==> config.mk <==
export PLATFORM = asap7
export DESIGN_NAME = shift_load_ctrl
export DESIGN_NICKNAME = d
export VERILOG_FILES = /design/src/rtl/shift_ctrl_pkg.sv /design/src/rtl/mux_dff_stage.sv /design/src/rtl/shift_load_ctrl.sv
export SDC_FILE = /design/constraint.sdc
export NUM_CORES = 1
export LEC_CHECK = 0
export ABC_AREA = 0
export BUFFER_PORTS_ARGS = -buffer_cell BUFx2_ASAP7_75t_R
export CAP_MARGIN = 15
export CORE_UTILIZATION = 45
export CORNER = BC
export DETAILED_ROUTE_END_ITERATION = 8
export GPL_ROUTABILITY_DRIVEN = 0
export PLACE_DENSITY = 0.7
export SLEW_MARGIN = 25
export SYNTH_ARGS = -nofsm -noshare
export SYNTH_HDL_FRONTEND = slang
export SYNTH_SLANG_ARGS = --single-unit
==> constraint.sdc <==
# times in ps, capacitances in fF
create_clock -name clk -period 310 [get_ports clk]
set_input_delay 46.5 -clock clk [delete_from_list [all_inputs] [get_ports clk]]
set_output_delay 46.5 -clock clk [all_outputs]
set_load 1 [all_outputs]
==> src/rtl/shift_ctrl_pkg.sv <==
// Shared types for the shift/load sequencer: FSM state encoding and counter width helper.
// No logic; no latency or flow control of its own.
package shift_ctrl_pkg;

    typedef enum logic [1:0] {
        IDLE  = 2'd0,
        SHIFT = 2'd1,
        DONE  = 2'd2
    } state_t;

    // Bit index counter width; at least one bit even for degenerate widths.
    function automatic int cnt_w(input int width);
        return (width > 1) ? $clog2(width) : 1;
    endfunction

endpackage

==> src/rtl/mux_dff_stage.sv <==
// One chain element: enable-gated DFF fed by a load/shift mux, Q <= E ? (L ? R : w) : Q.
// Single-cycle update; holds whenever E is low. Reset comes from the driver forcing E=L=1, R=0.
module mux_dff_stage (
    input  logic clk,
    input  logic w,
    input  logic R,
    input  logic E,
    input  logic L,
    output logic Q
);

    always_ff @(posedge clk) begin
        if (E) begin
            Q <= L ? R : w;
        end
    end

endmodule

==> src/rtl/shift_load_ctrl.sv <==
// Loads a parallel word into a mux+DFF chain on start&ready, then shifts it out MSB first.
// First bit one cycle after acceptance, done pulse after the last bit; pause freezes chain and counter.
module shift_load_ctrl
    import shift_ctrl_pkg::*;
#(
    parameter int   WIDTH = 8,
    parameter logic FILL  = 1'b0
) (
    input  logic             clk,
    input  logic             reset,
    input  logic             start,
    input  logic [WIDTH-1:0] din,
    output logic             ready,
    input  logic             pause,
    output logic             q,
    output logic             q_valid,
    output logic             busy,
    output logic             done
);

    localparam int            CW   = cnt_w(WIDTH);
    localparam logic [CW-1:0] LAST = CW'(WIDTH - 1);

    state_t           state_q, state_d;
    logic [CW-1:0]    count_q, count_d;
    logic [WIDTH-1:0] stage_q;
    logic [WIDTH-1:0] stage_w;
    logic [WIDTH-1:0] stage_r;
    logic             chain_e;
    logic             chain_l;

    always_comb begin
        state_d = state_q;
        count_d = count_q;
        chain_e = 1'b0;
        chain_l = 1'b0;
        case (state_q)
            IDLE: begin
                if (start) begin
                    chain_e = 1'b1;
                    chain_l = 1'b1;
                    count_d = '0;
                    state_d = SHIFT;
                end
            end
            SHIFT: begin
                if (!pause) begin
                    chain_e = 1'b1;
                    if (count_q == LAST) begin
                        state_d = DONE;
                    end else begin
                        count_d = count_q + 1'b1;
                    end
                end
            end
            DONE: begin
                state_d = IDLE;
            end
            default: begin
                state_d = IDLE;
            end
        endcase
        // The stages have no reset pin: a forced load of zero clears them.
        if (reset) begin
            chain_e = 1'b1;
            chain_l = 1'b1;
        end
    end

    always_ff @(posedge clk) begin
        if (reset) begin
            state_q <= IDLE;
            count_q <= '0;
        end else begin
            state_q <= state_d;
            count_q <= count_d;
        end
    end

    assign stage_r = reset ? '0 : din;
    assign stage_w = {stage_q[WIDTH-2:0], FILL};

    for (genvar i = 0; i < WIDTH; i++) begin : g_stage
        mux_dff_stage u_stage (
            .clk (clk),
            .w   (stage_w[i]),
            .R   (stage_r[i]),
            .E   (chain_e),
            .L   (chain_l),
            .Q   (stage_q[i])
        );
    end

    assign ready   = (state_q == IDLE);
    assign q_valid = (state_q == SHIFT);
    assign busy    = (state_q == SHIFT) || (state_q == DONE);
    assign done    = (state_q == DONE);
    assign q       = stage_q[WIDTH-1];

endmodule

==> out/results.ini, run 1 <==
[final_layout]
layout.area.seq_um2 = 3.79
fin_util_pct = 57.1
syn_to_final_growth_pct = 21.2
nets = 111
fill_cells = 123
diodes = 0
multi_input_area_um2 = 5.41
drive_gt1_share_pct = 41.8

[synthesis]
yosysSeqAreaShare_pct = 37.3
avgSynthCellArea_um2 = 0.125
ys_ff_latch = 13
synthTopCellsByArea = DFFHQNx1 37%, NAND2x1 7.7%, AO32x2 6.5%
syn_inst = 81
synth_top_cell_by_area = DFFHQNx1
syn_nets = 93
ys_warn_count = 1
synth_cell_types = 24
synth_top_area_share_pct = 37.3
syn-cell-area_um2 = 10.2

[drt]
wire_per_inst_um = 1.33
drc = 0
drt-initial-drc-count = 25
num_vias = 736
drt_pass1_iterations = 3
routed_wirelength_um = 175
vias_per_cell = 5.58
route.antenna.remaining_nets = 0
wl_m3_um = 75
wl_m2_um = 71
wl_m4_um = 19

[setup_path]
cp_slowest_cell = DFFHQNx1
cp_data_required_time_ps = 264
startpoint_type = flop
worstPathArrival_ps = 169
critical_path.max_stage_delay_ps = 61
timing_worst_setup_path_type = reg -> out
crit_chain = INVx1, NAND2x1, INVx2, OR2x2, BUFx2
crit_path_end_kind = output pin
cp_max_fo = 8

[clock_tree]
path_clk_slew_ps = 18
clock_path_buffers = 2
cts_buffers = 3
postCtsSetupRepairBufs = 0
cts-resized-gates = 0
cts-root-buf = BUFx2
cts_sinks = 13
insertion_delay_ps = 31
htree_levels = 1
postCtsHoldBufs = 0
tritoncts = built

[pwr]
p_leak_nw = 7.26
vdd_drop_max_mv = 2.89
power.density_mw_per_mm2 = 11100

[global_route]
first_global_vias = 695
grt.overflow.total = 0
grt_pass1_wl_um = 290
track_usage_pct = 5.24
grt_max_degree = 12

[timing]
rsz0062_at_grt = false
fin_skew_ps = 1.74
relSlewSlack_pct = 82.2
tightest_slew_ps = 56.8
maxSlewViolCount = 0
finalSetupViolations = 0
finalSetupTns_ps = 0
max_clock_freq_ghz = 4.63
final.min_clock_period_ps = 216
hold_viol = 0
finalCritPeriodShare_pct = 69.6

[job]
maxCapViolCount = 0

[floorplan]
core_region_area_um2 = 21.6
die_h_um = 6.75
dieArea_um2 = 45.6
num_rows = 17
initial_utilization_pct = 47.1
boundaryPins = 17
dieWidth_um = 6.75

[placed_design]
portBuffers = 16
dp.final_hpwl_um = 140

[worst_hold_path]
hp-class = in -> reg

[run_status]
status = finished clean

==> report_power, final <==
part / leakage [nW] / internal [W] / total (W) / switching, W
clock network: 0.174 / 0.0000172 / 0.0000384 / 0.0000212
registers: 2.12 / 0.0000680 / 0.0000712 / 0.00000325
logic: 4.96 / 0.0000139 / 0.0000270 / 0.0000132
total: 7.26 / 0.0000990 / 0.000137 / 0.0000376
==> metrics by stage <==
step	hold WS, ps	std cells	power (W)	setup slack, ps	instance area [um^2]
2_1_floorplan	44.4	81	0.0000948	152	10.2
3_3_place_gp	46.0	128	0.000100	125	12.0
3_5_place_dp	46.4	128	0.000101	123	12.0
4_1_cts	29.2	132	0.000137	93.4	12.3
5_1_grt	28.1	132	0.000140	86.7	12.3
6_report	29.2	132	0.000137	94.2	12.3
==> registers in the layout, summed over array words and instances, names as in the netlist <==
name,flops
state_q,2
g_stage.u_stage.Q,8
count_q,3
==> Yosys cell counts <==
cell / n
AND2x2: 3
AND2x4: 1
AND3x1: 4
AND4x1: 1
AO21x1: 2
AO221x1: 1
AO32x1: 1
AO32x2: 5
AOI211x1: 1
AOI21x1: 3
BUFx2: 2
BUFx6f: 1
DFFHQNx1: 13
INVx1: 14
INVx2: 1
NAND2x1: 9
NAND3x2: 1
NOR2x1: 1
NOR2x2: 1
OA21x2: 2
OA31x2: 1
OR2x2: 6
OR3x1: 5
OR5x1: 2
==> cells by family after synthesis <==
logic type	share of synthesized area, %
AOI/OAI and AO/OA	20.1
buffers and inverters	9.47
DFF	37.3
and+or+nand+nor	33.1
==> path summary, 6_finish.rpt <==
check                           slack (ps)  depth (start not counted)                           start                            endpoint
worst max-delay path                    94                          5         state_q[0]$_SDFFE_PP0P_                                busy
worst min-delay path                    29                          2                          din[0]  g_stage[0].u_stage.Q$_SDFFCE_PP0P_
worst max register to register         127                          4         state_q[0]$_SDFFE_PP0P_      g_stage[5].u_stage.Q$_DFFE_PP_
worst min register to register          47                          2  g_stage[5].u_stage.Q$_DFFE_PP_      g_stage[5].u_stage.Q$_DFFE_PP_
==> routing by layer <==
metal / vias to the layer above / part of all wire (%) / track usage [%]
M6: 0 / 0 / 0
M7: - / 0 / 0
M4: 10 / 11 / 2.79
M2: 384 / 41 / 11.9
M3: 35 / 43 / 8.86
M5: 0 / 4.0 / 2.46
M1: 307 / - / -
==> final cells by class <==
class | count | area share, %
sequential | 13 | 30.8
timing repair buffer | 16 | 9.47
multi-input combinational | 50 | 43.9
clock buffer | 4 | 2.37
tap | 34 | 8.05
inverter | 15 | 5.44
==> cells in the final DEF, fill, tap and decap left out, drive strengths merged, types with 2 or more instances in the layout <==
cell and n:
AND3 4, NOR2 2, AO32 6, OR5 2
OR2 6, AOI21 3, INV 15, OR3 5
AO21 2, OA21 2, BUF 20, AND2 4
DFFHQN 13, NAND2 9
==> worst max-delay path, delay by kind of cell (launching register included) <==
| kind | cells | cell delay [ps] |
|---|---|---|
| flops | 1 | 61 |
| buf+inv | 3 | 40 |
| simple gates | 2 | 36 |
Note: power is estimated with default switching activity, not from simulation.
==> run 2: changes to the inputs <==
--- a/config.mk
+++ b/config.mk
@@ -12,7 +12,7 @@
 export CORNER = BC
 export DETAILED_ROUTE_END_ITERATION = 8
 export GPL_ROUTABILITY_DRIVEN = 0
-export PLACE_DENSITY = 0.7
+export PLACE_DENSITY = 0.73
 export SLEW_MARGIN = 25
 export SYNTH_ARGS = -nofsm -noshare
 export SYNTH_HDL_FRONTEND = slang
==> constraint.sdc (replaced) <==
# times in ps, capacitances in fF
create_clock -name clk -period 180 [get_ports clk]
set_input_delay 27 -clock clk [delete_from_list [all_inputs] [get_ports clk]]
set_output_delay 27 -clock clk [all_outputs]
set_load 1 [all_outputs]
==> out/results.ini, run 2 (synthesized netlist as in run 1, its figures left out) <==
[run_status]
status = finished clean

[drt]
routed_wirelength_um = 171
wire_per_inst_um = 1.25
num_vias = 733
wl_m4_um = 12
drt-initial-drc-count = 30
wl_m2_um = 69
vias_per_cell = 5.35
drc = 0
route.antenna.remaining_nets = 0
wl_m3_um = 81
drt_pass1_iterations = 2

[placed_design]
dp.final_hpwl_um = 137
place_area_um2 = 12.2
pre_cts_slack_ps = 15.8
portBuffers = 16

[final_layout]
top_regs = g_stage.u_stage.Q x8, count_q x3, state_q x2
diodes = 0
largest_reg_flops = 8
drive_gt1_share_pct = 46.6
fin_area_um2 = 12.8
largest_register = g_stage.u_stage.Q
fin_util_pct = 59.5
nets = 116
final_cell_mix = 20 x BUFx2, 14 x INVx1, 12 x DFFHQNx1
syn_to_final_growth_pct = 26.3
layout_commonest_cell = BUFx2

[floorplan]
dieArea_um2 = 45.6
initial_utilization_pct = 47.1
boundaryPins = 17
die_h_um = 6.75
dieWidth_um = 6.75
core_region_area_um2 = 21.6
num_rows = 17

[timing]
max_clock_freq_ghz = 5.86
hold_viol = 0
finalCritPeriodShare_pct = 94.8
fin_skew_ps = 1.76
rsz0062_at_grt = false
maxSlewViolCount = 0
worst_hold_slack_ps = 9.79
relSlewSlack_pct = 88.9
final.min_clock_period_ps = 171
finalSetupViolations = 0
finalSetupTns_ps = 0
tightest_slew_ps = 35.7
layout_setup_ws_ps = 9.35

[global_route]
gr-max-usage-layer = M2
use_m3_pct = 9.74
m4_usage_pct = 2.31
first_global_vias = 744
track_usage_pct = 5.27
gr-usage-m2_pct = 11.7
grt_max_degree = 11
grt.overflow.total = 0
grt_pass1_wl_um = 296

[setup_path]
timing_worst_setup_path_type = reg -> out
cp_data_required_time_ps = 153
cp-startpoint = state_q[1]$_SDFFE_PP0P_
crit_path_end_kind = output pin
rrSetupSlack_ps = 20
r2r_end = g_stage[3].u_stage.Q$_DFFE_PP_
reg2reg_from = state_q[0]$_SDFFE_PP0P_
cp_max_fo = 4
r2r_cells = 5
startpoint_type = flop
worstPathArrival_ps = 144
crit_end = busy

[pwr]
power.density_mw_per_mm2 = 18500
vdd_drop_max_mv = 6.43
p_leak_nw = 7.92

[job]
maxCapViolCount = 0

[clock_tree]
cts-root-buf = BUFx2
path_clk_slew_ps = 17
tritoncts = built
clock_path_buffers = 2
htree_levels = 1
insertion_delay_ps = 30
cts_buffers = 3
cts_sinks = 13
postCtsHoldBufs = 0

[worst_hold_path]
hp-class = in -> reg

-- run 2: cell count changes in the layout (fill, tap and decap cells not counted) --
cell / before / now
BUFx3: 0 / 5
DFFHQNx1: 13 / 12
DFFHQNx2: 0 / 1
NAND2x1: 9 / 8
NAND2x2: 0 / 1
-- run 2: worst max-delay path, stage by stage (launching register included) --
cell and delay, ps:
DFFHQNx1 43, BUFx3 20, NAND2x2 11, INVx2 9, OR2x2 17, BUFx2 13
-- run 2: worst min-delay path by stage --
| stage | slack (ps) | endpoint | from | depth (start not counted) |
|---|---|---|---|---|
| 5_1_grt | 9 | g_stage[7].u_stage.Q$_DFFE_PP_ | din[7] | 3 |
| 3_5_place_dp | 45 | g_stage[0].u_stage.Q$_SDFFCE_PP0P_ | din[0] | 2 |
| 2_1_floorplan | 32 | g_stage[7].u_stage.Q$_DFFE_PP_ | din[7] | 2 |
| 3_3_place_gp | 45 | g_stage[0].u_stage.Q$_SDFFCE_PP0P_ | din[0] | 2 |
| 4_1_cts | 10 | g_stage[0].u_stage.Q$_SDFFCE_PP0P_ | din[0] | 2 |
| 6_report | 10 | g_stage[0].u_stage.Q$_SDFFCE_PP0P_ | din[0] | 2 |
-- run 2: timing repair --
action / in CTS / in global routing
resized for setup: 1 / 1
setup buffers: 3 / 0
endpoints found under the hold margin: 0 / 0
setup endpoints to repair: 2 / 1
-- run 2: stage by stage --
| stage | instances | total power (W) |
|---|---|---|
| after floorplan | 81 | 0.000163 |
| after global placement | 130 | 0.000174 |
| after CTS | 137 | 0.000238 |
| final | 137 | 0.000237 |
| after detailed placement | 130 | 0.000174 |
| after global routing | 137 | 0.000245 |
-- run 2: routing by layer --
| metal | vias to the layer above | part of all wire [%] |
|---|---|---|
| M1 | 317 | - |
| M2 | 374 | 40 |
| M3 | 31 | 47 |
| M4 | 11 | 7.0 |
| M5 | 0 | 4.1 |
| M6 | 0 | 0 |
| M7 | - | 0 |
-- run 2: where the power goes --
part,internal (W),switching (W)
logic,0.0000262,0.0000244
clock network,0.0000296,0.0000354
registers,0.000117,0.00000421
-- run 2: layout make-up --
| cell class | instances | area [um^2] |
|---|---|---|
| well taps | 34 | 0.991 |
| flip-flops and latches | 13 | 3.81 |
| multi-input cells | 50 | 5.47 |
| fillers | 135 | 8.73 |
| repair buffers | 21 | 1.60 |
| clock buffers | 4 | 0.292 |
| inverters | 15 | 0.671 |
==> run 3: changes to the inputs <==
--- a/config.mk
+++ b/config.mk
@@ -13,6 +13,7 @@
 export DETAILED_ROUTE_END_ITERATION = 8
 export GPL_ROUTABILITY_DRIVEN = 0
 export PLACE_DENSITY = 0.73
+export REMOVE_ABC_BUFFERS = 1
 export SLEW_MARGIN = 25
 export SYNTH_ARGS = -nofsm -noshare
 export SYNTH_HDL_FRONTEND = slang
==> constraint.sdc (replaced) <==
# times in ps, capacitances in fF
create_clock -name clk -period 180 [get_ports clk]
set_input_delay 0 -clock clk [delete_from_list [all_inputs] [get_ports clk]]
set_output_delay 0 -clock clk [all_outputs]
set_load 1 [all_outputs]
==> out/results.ini, run 3 (synthesized netlist as in run 1, its figures left out) <==
[run_status]
status = finished clean

[timing]
finalCritPeriodShare_pct = 93.7
relSlewSlack_pct = 82.1
worst_hold_slack_ps = 2.15
fin_skew_ps = 1.71
finalSetupViolations = 0
rsz0062_at_grt = false
tightest_slew_ps = 57.3
max_clock_freq_ghz = 5.93
maxSlewViolCount = 0
final.min_clock_period_ps = 169
hold_viol = 0
finalSetupTns_ps = 0

[final_layout]
largest_reg_flops = 8
final_cell_mix = 30 x BUFx2, 14 x INVx1, 13 x DFFHQNx1
nets = 123
layout_commonest_cell = BUFx2
fin_util_pct = 61.3
fin_cells = 144
fill_cells = 112
largest_register = g_stage.u_stage.Q
top_regs = g_stage.u_stage.Q x8, count_q x3, state_q x2
diodes = 0
syn_to_final_growth_pct = 30.1
fin_area_um2 = 13.2
drive_gt1_share_pct = 48.2

[worst_hold_path]
hp-class = in -> reg
hp-start = din[1]

[clock_tree]
cts-root-buf = BUFx2
clock_path_buffers = 2
tritoncts = built
htree_levels = 1
path_clk_slew_ps = 17
cts_buffers = 3
insertion_delay_ps = 31
cts-resized-gates = 0
cts_sinks = 13

[drt]
wire_per_inst_um = 1.15
drt_pass1_iterations = 2
routed_wirelength_um = 166
drc = 0
vias_per_cell = 5.29
route.antenna.remaining_nets = 0
num_vias = 762
drt-initial-drc-count = 26

[setup_path]
startpoint_type = flop
cp_data_required_time_ps = 180
crit_path_end_kind = output pin
reg2reg_from = state_q[0]$_SDFFE_PP0P_
cp-startpoint = state_q[0]$_SDFFE_PP0P_
timing_worst_setup_path_type = reg -> out
cp_max_fo = 8
worstPathArrival_ps = 169

[pwr]
p_int_w = 0.000175
p_seq_share_pct = 51.3
p_comb_share_pct = 21.6
power.density_mw_per_mm2 = 18100
pwr-share-clk_pct = 27.1
vdd_drop_max_mv = 6.65
p_sw_w = 0.0000646
p_leak_nw = 7.95
p_sw_share_pct = 27.0

[global_route]
grt_pass1_wl_um = 296
first_global_vias = 811
grt.overflow.total = 0
grt_max_degree = 11
track_usage_pct = 5.25

[placed_design]
portBuffers = 16
dp.final_hpwl_um = 134
dp_cells = 130
place_area_um2 = 12.2

[floorplan]
dieWidth_um = 6.75
die_h_um = 6.75
num_rows = 17
initial_utilization_pct = 47.1
dieArea_um2 = 45.6
core_region_area_um2 = 21.6
boundaryPins = 17

[job]
maxCapViolCount = 0

==> run 3: cell count changes in the layout (fill, tap and decap cells not counted), sizes merged <==
cell,delta
BUF,+7
==> run 3: power by group through the flow <==
| stage | combinational, W | clock [W] | sequential, W |
|---|---|---|---|
| 5_1_grt | 0.0000544 | 0.0000683 | 0.000123 |
| 3_5_place_dp | 0.0000472 | 0 | 0.000127 |
| 4_1_cts | 0.0000523 | 0.0000650 | 0.000123 |
| 2_1_floorplan | 0.0000331 | 0 | 0.000126 |
| 6_report | 0.0000518 | 0.0000649 | 0.000123 |
| 3_3_place_gp | 0.0000470 | 0 | 0.000127 |
==> run 3: final timing paths <==
path	to	slack, ps	cells after the start
setup / recovery	busy	11	5
hold / removal	g_stage[1].u_stage.Q$_DFFE_PP_	2	3
setup reg to reg	g_stage[7].u_stage.Q$_DFFE_PP_	18	6
hold reg to reg	g_stage[5].u_stage.Q$_DFFE_PP_	45	2
==> run 3: what timing repair did <==
item,4_1_cts,5_1_grt
hold endpoints to repair,7,0
setup buffers,0,0
setup endpoints to repair,0,0
hold buffers,10,0
==> run 3: area by class of cell <==
type	instances	area, um^2	share of cell area, %
Sequential cell	13	3.79	28.7
Tap cell	34	0.991	7.50
Timing Repair Buffer	28	2.07	15.7
Inverter	15	0.671	5.07
Multi-Input combinational cell	50	5.41	40.9
Clock buffer	4	0.292	2.21
==> run 3: metrics by stage <==
step | power [W] | worst slack (ps)
after floorplan | 0.000159 | 3.63
after global placement | 0.000174 | 18.1
after detailed placement | 0.000174 | 16.7
after CTS | 0.000240 | 10.4
after global routing | 0.000246 | 4.73
final | 0.000240 | 11.4
==> run 3: metal layers <==
metal / GRT usage [%] / vias to the layer above / routed length (um)
M7: 0 / - / 0
M6: 0 / 0 / 0
M5: 2.96 / 0 / 8
M4: 2.89 / 13 / 18
M3: 10.0 / 37 / 77
M2: 10.1 / 381 / 62
M1: - / 331 / -
==> run 3: worst max-delay path, stage by stage (launching register included) <==
cell	delay [ps]
DFFHQNx1	61
INVx1	16
NAND2x1	19
INVx2	10
OR2x2	17
BUFx2	13
